==> config.mk <==
export PLATFORM = ihp-sg13g2
export DESIGN_NAME = oled_i2c_responder
export DESIGN_NICKNAME = d
export VERILOG_FILES = /design/src/rtl/oled_i2c_responder.sv
export SDC_FILE = /design/constraint.sdc
export NUM_CORES = 1
export LEC_CHECK = 0
export BUFFER_PORTS_ARGS = -buffer_cell sg13g2_buf_2
export CORE_MARGIN = 35
export CORE_UTILIZATION = 35
export DETAILED_ROUTE_END_ITERATION = 8
export PLACE_DENSITY = 0.58
export SLEW_MARGIN = 10
export SYNTH_ARGS = -nofsm -noshare
export SYNTH_HDL_FRONTEND = slang
export SYNTH_SLANG_ARGS = --single-unit
==> constraint.sdc <==
create_clock -name CLK -period 2.4 [get_ports CLK]
set_input_delay 0.6 -clock CLK [delete_from_list [all_inputs] [get_ports CLK]]
set_output_delay 0.6 -clock CLK [all_outputs]
set_load 0.1 [all_outputs]
==> src/rtl/oled_i2c_responder.sv <==
// oled_i2c_responder: I2C target model of an SSD-class OLED controller.
// Decodes address/control/command/data bytes, tracks page/column addressing
// and emits one framebuffer write strobe per data byte. SCL is never stretched.
// Optional: define I2C_GLITCH_FILTER_EN to add a 3-sample agreement filter
// after the synchronizers; this rejects pulses of 2 CLK or less.
module oled_i2c_responder #(
    parameter logic [6:0] DEV_ADDR    = 7'h3C,
    parameter int         SYNC_STAGES = 2
) (
    input  logic       CLK,
    input  logic       ASYNC_RST_L,
    input  logic       SCL_IN,
    input  logic       SDA_IN,
    output logic       SDA_OE,
    output logic       FB_WE,
    output logic [9:0] FB_ADDR,
    output logic [7:0] FB_DATA,
    output logic       DISP_ON,
    output logic       CMD_VALID,
    output logic [7:0] CMD_BYTE
);

    typedef enum logic [2:0] {S_IDLE, S_ADDR, S_CTRL, S_BYTE, S_IGNORE} state_t;

    logic [SYNC_STAGES-1:0] scl_sync_q, sda_sync_q;
    logic                   sda_pin, scl_raw, sda_raw, scl_lvl, sda_lvl;
    logic                   scl_prev_q, sda_prev_q;
    logic                   scl_rise, scl_fall, start_det, stop_det;

    state_t     state_q;
    logic [3:0] bit_cnt_q;
    logic [7:0] shift_q, byte_d;
    logic       ack_q, co_q, dc_q, sda_oe_q, fb_we_q, disp_on_q, cmd_valid_q;
    logic [2:0] page_q;
    logic [6:0] col_q;
    logic [9:0] fb_addr_q;
    logic [7:0] fb_data_q, cmd_byte_q;

    // While we pull SDA low, hold the last sampled level so our own ACK
    // can never look like a START or STOP.
    assign sda_pin = sda_oe_q ? sda_sync_q[0] : SDA_IN;
    assign scl_raw = scl_sync_q[SYNC_STAGES-1];
    assign sda_raw = sda_sync_q[SYNC_STAGES-1];

    // Pin synchronizers; reset to the idle bus level so no edge is seen after reset.
    always_ff @(posedge CLK or negedge ASYNC_RST_L) begin
        if (!ASYNC_RST_L) begin
            scl_sync_q <= '1;
            sda_sync_q <= '1;
        end else begin
            scl_sync_q <= {scl_sync_q[SYNC_STAGES-2:0], SCL_IN};
            sda_sync_q <= {sda_sync_q[SYNC_STAGES-2:0], sda_pin};
        end
    end

`ifdef I2C_GLITCH_FILTER_EN
    logic [1:0] scl_hist_q, sda_hist_q;
    logic       scl_filt_q, sda_filt_q;

    assign scl_lvl = (scl_raw == scl_hist_q[0] && scl_raw == scl_hist_q[1]) ? scl_raw : scl_filt_q;
    assign sda_lvl = (sda_raw == sda_hist_q[0] && sda_raw == sda_hist_q[1]) ? sda_raw : sda_filt_q;

    // Agreement filter: the level moves only after 3 equal consecutive samples.
    always_ff @(posedge CLK or negedge ASYNC_RST_L) begin
        if (!ASYNC_RST_L) begin
            scl_hist_q <= '1;
            sda_hist_q <= '1;
            scl_filt_q <= 1'b1;
            sda_filt_q <= 1'b1;
        end else begin
            scl_hist_q <= {scl_hist_q[0], scl_raw};
            sda_hist_q <= {sda_hist_q[0], sda_raw};
            scl_filt_q <= scl_lvl;
            sda_filt_q <= sda_lvl;
        end
    end
`else
    assign scl_lvl = scl_raw;
    assign sda_lvl = sda_raw;
`endif

    // Edge-detect register on the conditioned bus levels.
    always_ff @(posedge CLK or negedge ASYNC_RST_L) begin
        if (!ASYNC_RST_L) begin
            scl_prev_q <= 1'b1;
            sda_prev_q <= 1'b1;
        end else begin
            scl_prev_q <= scl_lvl;
            sda_prev_q <= sda_lvl;
        end
    end

    assign scl_rise  = scl_lvl & ~scl_prev_q;
    assign scl_fall  = ~scl_lvl & scl_prev_q;
    assign start_det = scl_lvl & scl_prev_q & sda_prev_q & ~sda_lvl;
    assign stop_det  = scl_lvl & scl_prev_q & ~sda_prev_q & sda_lvl;
    assign byte_d    = {shift_q[6:0], sda_lvl};

    // Protocol FSM: bit_cnt 0..7 shifts data, 8 = byte done/ACK driven, 9 = ACK clocked.
    always_ff @(posedge CLK or negedge ASYNC_RST_L) begin
        if (!ASYNC_RST_L) begin
            state_q     <= S_IDLE;
            bit_cnt_q   <= '0;
            shift_q     <= '0;
            ack_q       <= 1'b0;
            co_q        <= 1'b0;
            dc_q        <= 1'b0;
            sda_oe_q    <= 1'b0;
            fb_we_q     <= 1'b0;
            fb_addr_q   <= '0;
            fb_data_q   <= '0;
            disp_on_q   <= 1'b0;
            cmd_valid_q <= 1'b0;
            cmd_byte_q  <= '0;
            page_q      <= '0;
            col_q       <= '0;
        end else begin
            fb_we_q     <= 1'b0;
            cmd_valid_q <= 1'b0;
            if (start_det) begin
                state_q   <= S_ADDR;
                bit_cnt_q <= '0;
                sda_oe_q  <= 1'b0;
                ack_q     <= 1'b0;
            end else if (stop_det) begin
                state_q   <= S_IDLE;
                bit_cnt_q <= '0;
                sda_oe_q  <= 1'b0;
                ack_q     <= 1'b0;
            end else if (state_q inside {S_ADDR, S_CTRL, S_BYTE}) begin
                if (scl_rise) begin
                    if (bit_cnt_q < 4'd8) begin
                        shift_q   <= byte_d;
                        bit_cnt_q <= bit_cnt_q + 4'd1;
                    end else if (bit_cnt_q == 4'd8) begin
                        bit_cnt_q <= 4'd9;
                    end
                    if (bit_cnt_q == 4'd7) begin
                        case (state_q)
                            S_ADDR: begin
                                if (byte_d[7:1] == DEV_ADDR && !byte_d[0]) begin
                                    ack_q   <= 1'b1;
                                    state_q <= S_CTRL;
                                end else begin
                                    ack_q   <= 1'b0;
                                    state_q <= S_IGNORE;
                                end
                            end
                            S_CTRL: begin
                                co_q    <= byte_d[7];
                                dc_q    <= byte_d[6];
                                ack_q   <= 1'b1;
                                state_q <= S_BYTE;
                            end
                            default: begin
                                ack_q <= 1'b1;
                                if (dc_q) begin
                                    fb_we_q   <= 1'b1;
                                    fb_addr_q <= {page_q, col_q};
                                    fb_data_q <= byte_d;
                                    col_q     <= col_q + 7'd1;
                                end else begin
                                    cmd_valid_q <= 1'b1;
                                    cmd_byte_q  <= byte_d;
                                    if (byte_d[7:4] == 4'h0)          col_q[3:0] <= byte_d[3:0];
                                    else if (byte_d[7:3] == 5'b00010) col_q[6:4] <= byte_d[2:0];
                                    else if (byte_d[7:3] == 5'b10110) page_q     <= byte_d[2:0];
                                    else if (byte_d == 8'hAF)         disp_on_q  <= 1'b1;
                                    else if (byte_d == 8'hAE)         disp_on_q  <= 1'b0;
                                end
                                if (co_q) state_q <= S_CTRL;
                            end
                        endcase
                    end
                end else if (scl_fall) begin
                    if (bit_cnt_q == 4'd8) begin
                        sda_oe_q <= ack_q;
                    end else if (bit_cnt_q == 4'd9) begin
                        sda_oe_q  <= 1'b0;
                        bit_cnt_q <= '0;
                    end
                end
            end
        end
    end

    assign SDA_OE    = sda_oe_q;
    assign FB_WE     = fb_we_q;
    assign FB_ADDR   = fb_addr_q;
    assign FB_DATA   = fb_data_q;
    assign DISP_ON   = disp_on_q;
    assign CMD_VALID = cmd_valid_q;
    assign CMD_BYTE  = cmd_byte_q;

endmodule
==> ihp-sg13g2_excerpts/config.mk <==
# Some lines of ihp-sg13g2/config.mk
# The design's config.mk overrides what is set with ?=.
export DONT_USE_CELLS += \
sg13g2_lgcp_1 \
sg13g2_sighold \
sg13g2_slgcp_1 \
sg13g2_dfrbp_2
export IO_PLACER_V ?= Metal2
export IO_PLACER_H ?= Metal3
export CORE_MARGIN ?= 17.5
export PLACE_DENSITY ?= 0.65
export MIN_ROUTING_LAYER    ?= Metal2
export MAX_ROUTING_LAYER    ?= Metal5
==> ihp-sg13g2_excerpts/tech.lef <==
# Some lines of ihp-sg13g2/lef/sg13g2_tech.lef
LAYER Metal1
  TYPE ROUTING ;
  DIRECTION HORIZONTAL ;
  PITCH 0.42 ;
  WIDTH 0.16 ;
END Metal1
LAYER Metal2
  TYPE ROUTING ;
  DIRECTION VERTICAL ;
  PITCH 0.48 ;
  WIDTH 0.20 ;
END Metal2
LAYER Metal3
  TYPE ROUTING ;
  DIRECTION HORIZONTAL ;
  PITCH 0.42 ;
  WIDTH 0.20 ;
END Metal3
LAYER Metal4
  TYPE ROUTING ;
  DIRECTION VERTICAL ;
  PITCH 0.48 ;
  WIDTH 0.20 ;
END Metal4
LAYER Metal5
  TYPE ROUTING ;
  DIRECTION HORIZONTAL ;
  PITCH 0.42 ;
  WIDTH 0.20 ;
END Metal5
# Some lines of ihp-sg13g2/lef/sg13g2_stdcell.lef
SITE CoreSite
  CLASS CORE ;
  SIZE 0.48 BY 3.78 ;
END CoreSite
==> ihp-sg13g2_excerpts/setRC.tcl <==
# Some lines of ihp-sg13g2/setRC.tcl
# Resistance in kohm and capacitance in pF, per um of wire. Final timing uses extracted values instead.
set_layer_rc -layer Metal2 -resistance 2.53519E-03 -capacitance 1.69121E-04
set_layer_rc -layer Metal3 -resistance 1.54329E-03 -capacitance 1.82832E-04
set_layer_rc -layer Metal4 -resistance 6.31424E-04 -capacitance 1.66454E-04
set_layer_rc -layer Metal5 -resistance 6.84051E-04 -capacitance 8.57431E-05
set_wire_rc -signal -resistance 2.07259E-03 -capacitance 1.73072E-04
set_wire_rc -clock -resistance 2.48603E-03 -capacitance 1.44812E-04
==> ihp-sg13g2_excerpts/cells.lib <==
/* Parts of the Liberty data used for synthesis and timing (excerpt, values as in the source).
   Cells: for some kinds of gate, the type with the most instances after synthesis of run 1. Some
   cells of the worst setup path after layout of run 1 are included. Delay tables are given for some
   arcs of that path. The other tables are samples, cut to their first index points. Everything else
   is left out. */
/* ihp-sg13g2/lib/sg13g2_stdcell_typ_1p20V_25C.lib */
library (sg13g2_stdcell_typ_1p20V_25C) {
  delay_model : table_lookup;
  capacitive_load_unit (1,pf);
  leakage_power_unit : "1pW";
  time_unit : "1ns";
  voltage_unit : "1V";
  input_threshold_pct_fall : 50;
  input_threshold_pct_rise : 50;
  nom_temperature : 25;
  nom_voltage : 1.2;
  output_threshold_pct_fall : 50;
  output_threshold_pct_rise : 50;
  slew_lower_threshold_pct_fall : 20;
  slew_lower_threshold_pct_rise : 20;
  slew_upper_threshold_pct_fall : 80;
  slew_upper_threshold_pct_rise : 80;
  operating_conditions (sg13g2_stdcell_typ_1p20V_25C) {
    process : 1;
    temperature : 25;
    voltage : 1.2;
  }
  power_lut_template (POWER_7x7ds1) {
    variable_1 : input_transition_time;
    variable_2 : total_output_net_capacitance;
  }
  lu_table_template (TIMING_DELAY_7x7ds1) {
    variable_1 : input_net_transition;
    variable_2 : total_output_net_capacitance;
  }
  power_lut_template (passive_POWER_7x1ds1) {
    variable_1 : input_transition_time;
  }
  cell (sg13g2_a21oi_1) {
    area : 9.072;
    cell_leakage_power : 114.477;
    pin (Y) {
      direction : "output";
      function : "!((A1*A2)+B1)";
    }
    pin (A1) {
      direction : "input";
      capacitance : 0.00301392;
    }
    pin (A2) {
      direction : "input";
      capacitance : 0.00304949;
    }
    pin (B1) {
      direction : "input";
      capacitance : 0.00287829;
    }
  }
  cell (sg13g2_dfrbpq_1) {
    area : 48.9888;
    cell_leakage_power : 510.516;
    pin (Q) {
      direction : "output";
      function : "IQ";
      timing () {
        related_pin : "CLK";
        timing_sense : non_unate;
        timing_type : rising_edge;
        cell_fall (TIMING_DELAY_7x7ds1) {
          index_1 ("0.0186, 0.0966, 0.174, 0.3294, 0.6408, 1.263, 2.5074");
          index_2 ("0.001, 0.0234, 0.039, 0.0648, 0.108, 0.18, 0.3");
          values ( \
            "0.154285, 0.209118, 0.243731, 0.300859, 0.396453, 0.555453, 0.820278", \
            "0.191894, 0.246853, 0.281603, 0.338701, 0.434144, 0.593605, 0.857955", \
            "0.217177, 0.272107, 0.306819, 0.363899, 0.459339, 0.618299, 0.883161", \
            "0.253708, 0.308658, 0.343414, 0.400468, 0.495945, 0.654813, 0.919667", \
            "0.304544, 0.359502, 0.394272, 0.451322, 0.546755, 0.705678, 0.97054", \
            "0.373717, 0.428682, 0.463415, 0.520528, 0.615938, 0.774976, 1.03977", \
            "0.460282, 0.51517, 0.549932, 0.607023, 0.702482, 0.861511, 1.12629" \
          );
        }
      }
    }
    pin (CLK) {
      direction : "input";
      capacitance : 0.00276968;
      internal_power () {
        rise_power (passive_POWER_7x1ds1) {
          index_1 ("0.0186, 0.0966, 0.174");
          values ( \
            "0.0110468, 0.0106605, 0.0106869" \
          );
        }
      }
    }
    pin (D) {
      direction : "input";
      capacitance : 0.00141962;
    }
    pin (RESET_B) {
      direction : "input";
      capacitance : 0.00508666;
    }
    ff (IQ,IQN) {
      clear : "RESET_B'";
      clocked_on : "CLK";
      next_state : "D";
    }
  }
  cell (sg13g2_mux2_1) {
    area : 18.144;
    cell_leakage_power : 246.339;
    pin (X) {
      direction : "output";
      function : "(!S*A0)+(S*A1)";
      internal_power () {
        related_pin : "S";
        rise_power (POWER_7x7ds1) {
          index_1 ("0.0186, 0.0966, 0.174");
          index_2 ("0.001, 0.0234, 0.039");
          values ( \
            "0.00907677, 0.00945737, 0.00948487", \
            "0.00898543, 0.00934673, 0.00940513", \
            "0.00895423, 0.00924473, 0.00930633" \
          );
        }
      }
    }
    pin (A0) {
      direction : "input";
      capacitance : 0.00278055;
    }
    pin (A1) {
      direction : "input";
      capacitance : 0.00288461;
    }
    pin (S) {
      direction : "input";
      capacitance : 0.00505031;
    }
  }
  cell (sg13g2_nand2_1) {
    area : 7.2576;
    cell_leakage_power : 81.2456;
    pin (Y) {
      direction : "output";
      function : "!(A*B)";
    }
    pin (A) {
      direction : "input";
      capacitance : 0.00288593;
    }
    pin (B) {
      direction : "input";
      capacitance : 0.00297812;
    }
  }
  cell (sg13g2_nand3_1) {
    area : 9.072;
    pin (Y) {
      direction : "output";
      function : "!(A*B*C)";
      timing () {
        related_pin : "B";
        timing_sense : negative_unate;
        timing_type : combinational;
        cell_fall (TIMING_DELAY_7x7ds1) {
          index_1 ("0.0186, 0.0966, 0.174, 0.3294, 0.6408, 1.263, 2.5074");
          index_2 ("0.001, 0.0234, 0.039, 0.0648, 0.108, 0.18, 0.3");
          values ( \
            "0.0533148, 0.188643, 0.281644, 0.435409, 0.692412, 1.12095, 1.83511", \
            "0.0793009, 0.223065, 0.316535, 0.470481, 0.727995, 1.15692, 1.87092", \
            "0.0964369, 0.254611, 0.349713, 0.504202, 0.761771, 1.19054, 1.9057", \
            "0.119542, 0.308527, 0.411013, 0.569884, 0.82877, 1.25777, 1.97299", \
            "0.151558, 0.395689, 0.514605, 0.689952, 0.960926, 1.39386, 2.10871", \
            "0.19783, 0.52577, 0.675432, 0.886294, 1.19177, 1.65365, 2.38264", \
            "0.268195, 0.709684, 0.911292, 1.18024, 1.55747, 2.09096, 2.88425" \
          );
        }
      }
    }
    pin (A) {
      direction : "input";
      capacitance : 0.00287977;
    }
    pin (B) {
      direction : "input";
      capacitance : 0.00300949;
    }
    pin (C) {
      direction : "input";
      capacitance : 0.00297917;
    }
  }
  cell (sg13g2_nor2_1) {
    area : 7.2576;
    cell_leakage_power : 82.9235;
    pin (Y) {
      direction : "output";
      function : "!(A+B)";
    }
    pin (A) {
      direction : "input";
      capacitance : 0.00304068;
    }
    pin (B) {
      direction : "input";
      capacitance : 0.00291906;
    }
  }
  cell (sg13g2_nor4_2) {
    area : 21.7728;
    pin (Y) {
      direction : "output";
      function : "!(A+B+C+D)";
      timing () {
        related_pin : "D";
        timing_sense : negative_unate;
        timing_type : combinational;
        cell_rise (TIMING_DELAY_7x7ds1) {
          index_1 ("0.0186, 0.0966, 0.174, 0.3294, 0.6408, 1.263, 2.5074");
          index_2 ("0.001, 0.0468, 0.078, 0.1296, 0.216, 0.36, 0.6");
          values ( \
            "0.0622659, 0.339914, 0.524625, 0.829638, 1.33947, 2.18925, 3.60652", \
            "0.0865372, 0.365531, 0.550956, 0.856861, 1.36738, 2.21835, 3.6346", \
            "0.10441, 0.392836, 0.578081, 0.88404, 1.39485, 2.24543, 3.66182", \
            "0.129409, 0.45039, 0.636735, 0.941819, 1.453, 2.30386, 3.72115", \
            "0.166101, 0.55329, 0.753328, 1.06395, 1.57442, 2.42375, 3.84058", \
            "0.220015, 0.705173, 0.942359, 1.28658, 1.81679, 2.66525, 4.07752", \
            "0.301002, 0.919793, 1.21571, 1.63282, 2.23821, 3.14494, 4.57077" \
          );
        }
      }
    }
    pin (A) {
      direction : "input";
      capacitance : 0.00575888;
    }
    pin (B) {
      direction : "input";
      capacitance : 0.00571716;
    }
    pin (C) {
      direction : "input";
      capacitance : 0.00567206;
    }
    pin (D) {
      direction : "input";
      capacitance : 0.00553397;
    }
  }
}
---- Word-level counts from Yosys, hierarchy flattened ----
Index checks and enable logic that the tools add are counted.
storage, ports and cells
  register bits ........................... 63
  bits in latches ......................... 0
  RAM bits ................................ 0
  bits in read-only memories .............. 0
  input bits .............................. 4
  logic and storage cells ................. 136
  memories ................................ 0
operators by class
  add/sub/neg operators ................... 2
  multipliers ............................. 0
  divide/modulo/power cells ............... 0
  magnitude comparators ................... 1
  equal/unequal tests ..................... 15
  shift-type cells ........................ 0
  muxes and demuxes ....................... 51
  bitwise logic cells ..................... 18
  reductions and logical operators ........ 28
operator list
  kind                                                                    number
  4-bit two-way mux                                                       10
  1-bit two-way mux                                                       30
  3-bit two-way mux                                                       9
  7-bit AND reduction                                                     3
  8-bit equality test (second input constant)                             2
  3-bit nonzero test                                                      5
  4-bit nonzero test                                                      3
  1-bit NOT                                                               11
  11-bit AND reduction                                                    1
  10-bit AND reduction                                                    1
  5-bit AND reduction                                                     2
  4-bit equality test (second input constant)                             2
  4-bit AND reduction                                                     2
  8-bit AND reduction                                                     1
  7-bit by 1-bit adder with 7-bit output (second input constant)          1
  1-bit bitwise AND                                                       7
  7-bit by 6-bit equality test with 1-bit output (second input constant)  1
  7-bit two-way mux                                                       1
  3-bit by 2-bit equality test with 1-bit output (second input constant)  2
  3-bit case mux with 2 select lines                                      1
  6-bit AND reduction                                                     1
  2-bit nonzero test                                                      3
  5-bit by 2-bit equality test with 1-bit output (second input constant)  1
  5-bit equality test (second input constant)                             1
  14 further kinds                                                        14

---- Longest topological paths before layout ----
Gate-level depths: netlist of run 1.
  depth in word-level cells ............... 9
  depth in mapped cells ................... 7
  mapped depth without buffers ............ 5

---- Worst setup path before layout of run 1 ----
Ideal clock, no wire load.
  kind .................................... register to register
  from .................................... register scl_sync_q[1]
  to ...................................... register disp_on_q (netlist: DISP_ON)
  library setup time ...................... 0.126 ns
  arrival time ............................ 1.095 ns
  required time ........................... 2.274 ns
  setup slack ............................. 1.179 ns
  cell stages (with the launch flop) ...... 6
  path buffers ............................ 0
  cell sequence ........................... dfrbpq_1 nand2b_2 nor4_2 nand3_1 nor4_2 mux2_1
on the way
  word-level cells in the longest chain between the ends .. 5
  elaborated cells between the ends (all ways) .. 9
  classes of those cells .................. bitwise (8); reduce/logical (1)
RTL lines
  what                                                RTL line  text
  from (decl)                                         25        logic [SYNC_STAGES-1:0] scl_sync_q, sda_sync_q;
  from (signal assigned)                              51        scl_sync_q <= {scl_sync_q[SYNC_STAGES-2:0], SCL_IN};
  1-bit bitwise AND                                   95, 96
  1-bit bitwise AND (on tied branches) (2 in series)  96, 95
  1-bit NOT (no source line)                          --
  11-bit AND reduction (no source line) (*)           --
  to (signal assigned)                                112       disp_on_q <= 1'b0;
  to (signal assigned)                                168       else if (byte_d == 8'hAF) disp_on_q <= 1'b1;
  to (signal assigned)                                169       else if (byte_d == 8'hAE) disp_on_q <= 1'b0;
  to (decl)                                           33        logic ack_q, co_q, dc_q, sda_oe_q, fb_we_q, disp_on_q, cmd_valid_q;
Mark *: on every way between the ends. The rest lies on a longest branch, timed or not.
A chain may end at the register's enable or synchronous reset.

---- Final worst setup path of run 1 ----
  from .................................... register scl_sync_q[1]
  to ...................................... register fb_addr_q[0] (netlist: FB_ADDR[0])
on the way
  word-level cells in the longest chain between the ends .. 5
  elaborated cells between the ends (all ways) .. 9
  classes of those cells .................. bitwise (8); reduce/logical (1)
RTL lines
  what                                                RTL line  text
  1-bit bitwise AND                                   95, 96
  1-bit bitwise AND (on tied branches) (2 in series)  96, 95
  1-bit NOT (no source line)                          --
  7-bit AND reduction (no source line) (*)            --
  to (signal assigned)                                159       fb_addr_q <= {page_q, col_q};
  to (decl)                                           36        logic [9:0] fb_addr_q;
Marks and branches as above.

---- The excerpt's cells in the synthesized netlist of run 1 ----
cells by type
  library cell      number  area (um^2)
  dfrbpq_1          63      3086.3
  mux2_1            30      544.3
  nand2_1           19      137.9
  a21oi_1           16      145.2
  nor2_1            16      116.1
  nand3_1           8       72.6
  nor4_2            2       43.5
  other types (25)  90      941.6
  total             244     5087.5

---- Worst setup path after layout of run 1, arc by arc ----
Extracted parasitics: loads include the wires, and delays are computed at the effective capacitance, not at the whole load.
launch
  kind .................................... register to register
  clock arrival at the launching flip-flop .. 0.3299 ns
arc by arc
  library cell  timing arc  edges         wire delay to the input (ns)  slew at the input (ns)  fanout  output load (pF)  cell delay (ns)  arrival at the output (ns)
  dfrbpq_1      CLK -> Q    rise -> fall  0.0000                        0.0324                  7       0.0248            0.2188           0.5487
  nand2b_2      A_N -> Y    fall -> fall  0.0001                        0.0819                  4       0.0166            0.1506           0.6994
  nor4_2        D -> Y      fall -> rise  0.0001                        0.0733                  7       0.0317            0.2658           0.9654
  nand3_1       B -> Y      rise -> fall  0.0005                        0.3138                  5       0.0321            0.3597           1.3256
  buf_1         A -> X      fall -> fall  0.0000                        0.3038                  4       0.0210            0.1828           1.5084
  buf_1         A -> X      fall -> fall  0.0001                        0.0785                  8       0.0400            0.1710           1.6795
  mux2_1        S -> X      fall -> rise  0.0006                        0.1288                  1       0.0033            0.1646           1.8447
at the end point
  arrival time ............................ 1.8447 ns
  required time ........................... 2.6132 ns
  setup slack ............................. 0.7685 ns

==> results of run 1 <==
==> registers in the layout, summed over array words and instances, names as in the netlist, 2 cells and up <==
register	cells
state_q	3
FB_DATA	8
CMD_BYTE	8
shift_q	7
FB_ADDR	10
scl_sync_q	2
bit_cnt_q	4
sda_sync_q	2
col_q	7
page_q	3
==> stage by stage <==
| stage | util, % | hold slack [ps] | power [W] | instance area, sq um | std cells |
|---|---|---|---|---|---|
| 4_1_cts | 41.3 | 195 | 0.00261 | 5830 | 306 |
| 2_1_floorplan | - | 184 | 0.00173 | 5090 | 244 |
| 6_report | 41.3 | 193 | 0.00259 | 5830 | 306 |
| 5_1_grt | 41.3 | 195 | 0.00268 | 5830 | 306 |
| 3_5_place_dp | 38.5 | 187 | 0.00182 | 5430 | 288 |
| 3_3_place_gp | 38.5 | 187 | 0.00181 | 5430 | 288 |
==> critical path, cell delays in order, from the launching register on <==
cell,delay [ps]
dfrbpq_1,220
nand2b_2,150
nor4_2,270
nand3_1,360
buf_1,180
buf_1,170
mux2_1,160
==> worst paths after layout <==
kind | from | endpoint | cells after the start
worst max-delay path | scl_sync_q[1] | FB_ADDR[0] | 6
worst min-delay path | scl_sync_q[0] | scl_sync_q[1] | 0
worst max register to register | scl_sync_q[1] | FB_ADDR[0] | 6
worst min register to register | scl_sync_q[0] | scl_sync_q[1] | 0
max in group asynchronous | ASYNC_RST_L | FB_ADDR[3] | 4
min in group asynchronous | ASYNC_RST_L | SDA_OE | 1
==> power by group <==
| group | switching [W] | total [W] | internal, W |
|---|---|---|---|
| clock | 0.000286 | 0.000789 | 0.000502 |
| sequential | 0.0000860 | 0.00161 | 0.00153 |
| combinational | 0.000111 | 0.000187 | 0.0000758 |
==> final cells by class <==
cell class              instances  area, sq um
flip-flops and latches         63         3090
clock buffers                  17          392
multi-input cells             161         1840
fillers                       860         8290
repair buffers                 53          446
clock inverters                 1         5.44
inverters                      11         59.9
==> kinds of logic (layout without fill, tap and decap cells) <==
kind of cell,Yosys count,count (layout)
multiplexers,32,32
AO/OA/AOI/OAI,37,37
flip-flops,63,63
XOR/XNOR,2,2
buffers and inverters,20,82
AND/OR/NAND/NOR,90,90
==> cells in the final DEF (no fill, tap or decap), types with 5 or more instances in the layout <==
cell / netlist / final
a21oi_1: 16 / 16
buf_1: 4 / 19
buf_2: 0 / 34
buf_8: 0 / 16
dfrbpq_1: 63 / 63
inv_1: 11 / 12
mux2_1: 30 / 30
nand2_1: 19 / 19
nand3_1: 8 / 8
nand4_1: 5 / 5
nor2_1: 16 / 16
nor2b_1: 5 / 5
nor3_1: 9 / 9
o21ai_1: 12 / 12
==> routing by layer <==
layer	global-route usage (%)	vias to the layer above	part of all wire, %
Metal1	-	1048	-
Metal2	8.60	929	55
Metal3	5.59	19	44
Metal4	0	0	0.84
Metal5	0	-	0
==> results.sh, run 1 <==
export IMPL_worst_pin_slew_ps=406
export IMPL_hold_viol=0
export IMPL_cts_buffers=17
export IMPL_coreArea_sq_um=14100
export IMPL_worstPathArrival_ps=1840
export IMPL_portBuffers=33
export IMPL_synth_ff_type="dfrbpq_1"
export IMPL_synthCells=244
export IMPL_synthesis_nets=248
export IMPL_cap_viol_max_count=0
export IMPL_gr_total_overflow=0
export IMPL_violations="max-fanout violations"
export IMPL_powerDensity_nw_per_um2=444
export IMPL_gp_congestion=0.474
export IMPL_fin_skew_ps=2.83
export IMPL_fin_crit_ps=1630
export IMPL_setup_violations_final=0
export IMPL_nets=311
export IMPL_cts_hold_buf=0
export IMPL_synth_mux_area_share_pct=11.5
export IMPL_antenna_found_initial=0
export IMPL_period_share_pct=68.0
export IMPL_taps=0
export IMPL_clockRootBuffer="buf_4"
export IMPL_finalMaxSlewViolations=0
export IMPL_clk_pin_slew_worst_paths_ps=30
export IMPL_area_growth_syn_to_layout_pct=14.6
export IMPL_synth_comb_area_leader="simple AND/OR/NAND/NOR gates"
export IMPL_critPathKind="flop to flop"
export IMPL_drc=0
export IMPL_cts_buffer_depth=2
export IMPL_cp_max_fo=8
export IMPL_yosys_top_cells_area="dfrbpq_1, mux2_1, a21oi_1"
export IMPL_first_iter_violations=61
export IMPL_synth_xor_xnor_area_share_pct=0.571
export IMPL_cts_resized=0
export IMPL_tritoncts="done"
export IMPL_ios=34
export IMPL_synth_common_cells="dfrbpq_1, mux2_1, nand2_1"
export IMPL_finalSetupTns_ps=0
export IMPL_dp_hpwl_um=6820
export IMPL_htree_levels=4
export IMPL_metal3_length_um=3960
export IMPL_antennaDiodeCount=0
export IMPL_leakage_nw=550
export IMPL_yosysUniqueCellTypes=32
export IMPL_dp_slack_ps=761
export IMPL_grt_pass1_wl_um=14100
export IMPL_clk_latency_ps=330
export IMPL_rsz0062_at_grt="false"
export IMPL_dr_wl_metal4_um=76
export IMPL_r2r_setup_slack_ps=770
export IMPL_ir_drop_v=0.00370
export IMPL_cts_sinks=63
export IMPL_viasPerCell=6.52
export IMPL_dr_pass1_iters=4
export IMPL_fin_ws_ps=768
export IMPL_synth_area_per_cell_sq_um=20.9
export IMPL_ant_nets=0
export IMPL_synthSimpleGateAreaFrac_pct=16.8
export IMPL_startpoint_type="flop"
export IMPL_seq_area_frac_synth_pct=60.7
export IMPL_die_area_sq_um=36300
export IMPL_start_util_pct=36.0
export IMPL_metal2_length_um=4970
export IMPL_synthesis_area_sq_um=5090
export IMPL_yosysWarnings=1
export IMPL_synth_compound_area_share_pct=7.31
export IMPL_hold_path_class="flop to flop"
export IMPL_die_h_um=191
export IMPL_globalRouteTotalUtil_pct=3.47
export IMPL_outcome="finished, violations left"
export IMPL_critPathCaptureType="flop"
export IMPL_drt_wirelength_per_cell_um=29.4
export IMPL_yosysMostFrequentCell="dfrbpq_1"
export IMPL_synth_top_area_share_pct=60.7
export IMPL_vias=1996
export IMPL_yosys_area_top_type="dfrbpq_1"
export IMPL_fp_dieW_um=191
export IMPL_relSlewSlack_pct=83.8
export IMPL_wl_um=9010
export IMPL_cts_setup_buffers=0
export IMPL_rows=31
export IMPL_synth_seq_cells=63
export IMPL_drv_fanout=1
export IMPL_timing_fmax_ghz=0.613
export IMPL_first_global_vias=2104
export IMPL_final_layout_size_suffix_gt1_share_pct=19.9
export IMPL_grt_max_degree=17
export IMPL_critPathRequiredTime_ps=2610
Power figures use the tool's default switching activity.
==> run 2, diff against run 1 <==
Settings changed: PLACE_DENSITY 0.58 to 0.6.
Clock period 2.4 ns to 1.5 ns, I/O delays scaled along.
==> run 2 against run 1 <==
- the run still ends with max-fanout violations unresolved
- utilization up 0.75 points
- sequential share of layout area down 0.94 points
- via count up 0.30%
- highest routed layer is now Metal5
==> results.sh, run 2 (synthesized netlist as in run 1, its figures left out) <==
export IMPL_outcome="finished, violations left"
export IMPL_violations="max-fanout violations"
export IMPL_clk_pin_slew_worst_paths_ps=30
export IMPL_start_util_pct=36.0
export IMPL_fin_skew_ps=3.24
export IMPL_cap_viol_max_count=0
export IMPL_clockRootBuffer="buf_4"
export IMPL_cts_resized=0
export IMPL_dr_pass1_iters=4
export IMPL_worstPathArrival_ps=1550
export IMPL_timing_fmax_ghz=0.745
export IMPL_wl_um=9010
export IMPL_relSlewSlack_pct=84.2
export IMPL_gr_total_overflow=0
export IMPL_coreArea_sq_um=14100
export IMPL_fin_area_sq_um=5930
export IMPL_taps=0
export IMPL_die_h_um=191
export IMPL_gp_congestion=0.477
export IMPL_finalMaxSlewViolations=0
export IMPL_nets=319
export IMPL_period_share_pct=89.5
export IMPL_drv_fanout=1
export IMPL_ant_nets=0
export IMPL_leakage_nw=540
export IMPL_hold_path_class="input port to flop"
export IMPL_placed_cell_area_sq_um=5540
export IMPL_cts_sinks=63
export IMPL_htree_levels=4
export IMPL_worstPathCellList="nand2b_2, nor4_2, nand3_1, buf_8, buf_1, mux2_1"
export IMPL_final_layout_size_suffix_gt1_share_pct=21.7
export IMPL_r2r_setup_slack_ps=160
export IMPL_portBuffers=33
export IMPL_multi_input_area_sq_um=1840
export IMPL_cts_buffer_depth=2
export IMPL_final_core_util_pct=42.0
export IMPL_cts_buffers=17
export IMPL_antenna_found_initial=0
export IMPL_cp_max_fo=8
export IMPL_ios=34
export IMPL_grt_pass1_wl_um=13900
export IMPL_final_cell_mix="dfrbpq_1, buf_2, mux2_1, buf_1, nand2_1"
export IMPL_drt_wirelength_per_cell_um=28.7
export IMPL_die_area_sq_um=36300
export IMPL_worst_pin_slew_ps=395
export IMPL_clk_latency_ps=330
export IMPL_hold_viol=0
export IMPL_viasPerCell=6.38
export IMPL_mostFrequentLayoutCell="dfrbpq_1"
export IMPL_crit_slowest_cell="nand3_1"
export IMPL_finalNonFillerCells=314
export IMPL_register_area_sq_um=3090
export IMPL_hold_ws_ps=154
export IMPL_tritoncts="done"
export IMPL_ir_drop_v=0.00844
export IMPL_dp_hpwl_um=6990
export IMPL_critPathKind="flop to flop"
export IMPL_antennaDiodeCount=0
export IMPL_startpoint_type="flop"
export IMPL_rows=31
export IMPL_grt_max_degree=17
export IMPL_dp_cells=296
export IMPL_cts_setup_buffers=0
export IMPL_powerDensity_nw_per_um2=699
export IMPL_critPathRequiredTime_ps=1710
export IMPL_fin_crit_ps=1340
export IMPL_area_growth_syn_to_layout_pct=16.7
export IMPL_globalRouteTotalUtil_pct=3.46
export IMPL_drc=0
export IMPL_largest_reg_flops=10
export IMPL_fill_cells=874
export IMPL_first_iter_violations=128
export IMPL_finalSetupTns_ps=0
export IMPL_critPathCaptureType="flop"
export IMPL_slowest_delay_ps=250
export IMPL_rsz0062_at_grt="false"
export IMPL_vias=2002
export IMPL_cts_hold_buf=0
export IMPL_fp_dieW_um=191
export IMPL_setup_violations_final=0
export IMPL_first_global_vias=2074
[run 2: changes by cell type in the layout (fill, tap and decap cells not counted)]
cell / before / now
buf_2: 34 / 38
buf_8: 16 / 18
buf_4: 1 / 2
buf_1: 19 / 20
[run 2: critical path, delay by kind of cell, from the launching register on]
kind | cells | cell delay (ps)
simple gates | 3 | 600
buf+inv | 2 | 250
flops | 1 | 220
mux | 1 | 150
[run 2: path summary, 6_finish.rpt]
| check | startpoint | depth (start not counted) | to |
|---|---|---|---|
| worst max-delay path | scl_sync_q[1] | 6 | FB_ADDR[5] |
| worst min register to register | scl_sync_q[0] | 0 | scl_sync_q[1] |
| min in group asynchronous | ASYNC_RST_L | 1 | ack_q |
| max in group asynchronous | ASYNC_RST_L | 3 | FB_ADDR[3] |
| worst max register to register | scl_sync_q[1] | 6 | FB_ADDR[5] |
| worst min-delay path | SCL_IN | 2 | scl_sync_q[0] |
[run 2: layout make-up]
type                            count  area share (%)
Clock inverter                      1          0.0917
Sequential cell                    63            52.0
Multi-Input combinational cell    161            31.0
Inverter                           11            1.01
Clock buffer                       17            6.60
Timing Repair Buffer               61            9.29
[run 2: per-layer routing]
metal   vias up  share of wire [%]  track usage, %  routed length [um]
Metal1     1063                  -               -                   -
Metal2      906                 56            8.87                5050
Metal3       31                 42            5.33                3780
Metal4        2                1.9               0                 173
Metal5        -              0.033               0                   3
[run 2: power by group]
part	internal, W	switching (W)	total, W
registers	0.00245	0.000125	0.00257
logic	0.000128	0.000196	0.000324
clock network	0.000803	0.000449	0.00125
total	0.00338	0.000770	0.00415
[run 2: per-stage QoR]
stage               power (W)  worst slack [ps]
floorplan             0.00277               279
global placement      0.00291               204
detailed placement    0.00291               170
CTS                   0.00417               161
global route          0.00428              62.1
finish                0.00415               158
==> run 3, diff against run 2 <==
Settings changed: REMOVE_ABC_BUFFERS set to 1.
==> run 3 against run 2 <==
- the flow still finishes with violations (max-fanout violations)
- clock skew grew 0.85 ps
- non-clock buffer count is 1 lower
- wire length down 1.2%
- critical path depth shrank 1
- worst hold slack hardly changed
- die area did not move
- critical path type unchanged
- sequential power about the same
- first-iteration DRC count decreased by 9.4%
- register-to-register slack about the same
- clock power barely moved
==> results.sh, run 3 (synthesized netlist as in run 1, its figures left out) <==
export IMPL_outcome="finished, violations left"
export IMPL_violations="max-fanout violations"
export IMPL_portBuffers=33
export IMPL_die_area_sq_um=36300
export IMPL_setup_violations_final=0
export IMPL_taps=0
export IMPL_wl_um=8900
export IMPL_ir_drop_v=0.00594
export IMPL_cap_viol_max_count=0
export IMPL_gp_congestion=0.479
export IMPL_cts_sinks=63
export IMPL_clk_pin_slew_worst_paths_ps=30
export IMPL_critPathKind="flop to flop"
export IMPL_dr_pass1_iters=4
export IMPL_holdPathStages=2
export IMPL_grt_pass1_wl_um=13800
export IMPL_relSlewSlack_pct=84.5
export IMPL_timing_fmax_ghz=0.741
export IMPL_cts_setup_buffers=0
export IMPL_worst_hold_startpoint="SCL_IN"
export IMPL_nets=318
export IMPL_crit_slowest_cell="nand3_1"
export IMPL_worstPathCellList="nor2_2, nor4_2, nand3_1, buf_1, mux2_1"
export IMPL_viasPerCell=6.22
export IMPL_clockRootBuffer="buf_4"
export IMPL_powerDensity_nw_per_um2=701
export IMPL_largest_reg_flops=10
export IMPL_hold_path_class="input port to flop"
export IMPL_dr_wl_metal4_um=156
export IMPL_globalRouteTotalUtil_pct=3.40
export IMPL_cts_buffer_depth=2
export IMPL_r2r_end="FB_ADDR[4]"
export IMPL_ios=34
export IMPL_r2r_setup_slack_ps=150
export IMPL_finalMaxSlewViolations=0
export IMPL_final_layout_size_suffix_gt1_share_pct=20.1
export IMPL_hold_path_endpoint="scl_sync_q[0]"
export IMPL_drc=0
export IMPL_start_util_pct=36.0
export IMPL_rows=31
export IMPL_cts_resized=0
export IMPL_cts_buffers=17
export IMPL_fin_area_sq_um=5900
export IMPL_tritoncts="done"
export IMPL_htree_levels=4
export IMPL_grt_max_degree=17
export IMPL_reg2reg_from="state_q[0]"
export IMPL_critPathCaptureType="flop"
export IMPL_cp_max_fo=7
export IMPL_first_global_vias=2099
export IMPL_antenna_found_initial=0
export IMPL_cts_hold_buf=0
export IMPL_drt_wirelength_per_cell_um=28.4
export IMPL_dp_hpwl_um=6790
export IMPL_coreArea_sq_um=14100
export IMPL_period_share_pct=90.0
export IMPL_final_core_util_pct=41.8
export IMPL_die_h_um=191
export IMPL_vias=1948
export IMPL_metal3_length_um=4340
export IMPL_critPathRequiredTime_ps=1710
export IMPL_ant_nets=0
export IMPL_area_growth_syn_to_layout_pct=16.0
export IMPL_placed_cell_area_sq_um=5510
export IMPL_startpoint_type="flop"
export IMPL_rsz0062_at_grt="false"
export IMPL_mostFrequentLayoutCell="dfrbpq_1"
export IMPL_hold_viol=0
export IMPL_worst_r2r_cell_count=5
export IMPL_first_iter_violations=116
export IMPL_fp_dieW_um=191
export IMPL_leakage_nw=542
export IMPL_metal2_length_um=4400
export IMPL_clk_latency_ps=330
export IMPL_gr_total_overflow=0
export IMPL_worst_pin_slew_ps=390
export IMPL_final_cell_mix="dfrbpq_1, buf_2, mux2_1, buf_1, nand2_1"
export IMPL_drv_fanout=1
export IMPL_hold_ws_ps=154
export IMPL_fin_crit_ps=1350
export IMPL_worstPathArrival_ps=1560
export IMPL_antennaDiodeCount=0
export IMPL_fin_skew_ps=4.09
export IMPL_slowest_delay_ps=290
[run 3: cell types whose count changed in the layout (fill, tap and decap cells not counted)]
cell and delta:
buf_1 +4, buf_2 -4, buf_8 -1
[run 3: layer usage]
metal | GRT usage, % | share of wire, % | vias to the layer above
Metal1 | - | - | 1057
Metal2 | 7.69 | 49 | 863
Metal3 | 6.07 | 49 | 28
Metal4 | 0 | 1.8 | 0
Metal5 | 0 | 0 | -
[run 3: where the power goes]
part / total [W] / internal (W) / switching, W
combinational: 0.000301 / 0.000126 / 0.000175
clock: 0.00126 / 0.000803 / 0.000456
sequential: 0.00258 / 0.00245 / 0.000130
[run 3: per-stage QoR]
step / power, W / setup TNS, ps / instances / setup WS, ps
after floorplan: 0.00276 / -2460 / 235 / -139
final: 0.00414 / 0 / 313 / 150
after global routing: 0.00429 / 0 / 313 / 36.9
after global placement: 0.00289 / 0 / 295 / 166
after detailed placement: 0.00290 / 0 / 295 / 153
after CTS: 0.00417 / 0 / 313 / 138
[run 3: cell type report]
cell class / count / area, sq um
repair buffers: 60 / 521
clock buffers: 17 / 392
fillers: 873 / 8210
multi-input cells: 161 / 1840
flip-flops and latches: 63 / 3090
clock inverters: 1 / 5.44
inverters: 11 / 59.9
[run 3: worst max-delay path by stage]
stage / end / cells after the start / startpoint
2_1_floorplan: FB_ADDR[0] / 4 / scl_sync_q[1]
3_3_place_gp: FB_ADDR[1] / 5 / state_q[0]
3_5_place_dp: FB_ADDR[5] / 5 / scl_sync_q[1]
4_1_cts: FB_ADDR[4] / 5 / state_q[0]
5_1_grt: FB_ADDR[4] / 5 / state_q[0]
6_report: FB_ADDR[4] / 5 / state_q[0]
[run 3: worst max-delay path, delay by kind of cell (launching register included)]
| kind | cells | cell delay [ps] |
|---|---|---|
| buffers and inverters | 1 | 230 |
| flip-flops | 1 | 250 |
| multiplexers | 1 | 170 |
| AND/OR/NAND/NOR | 3 | 580 |
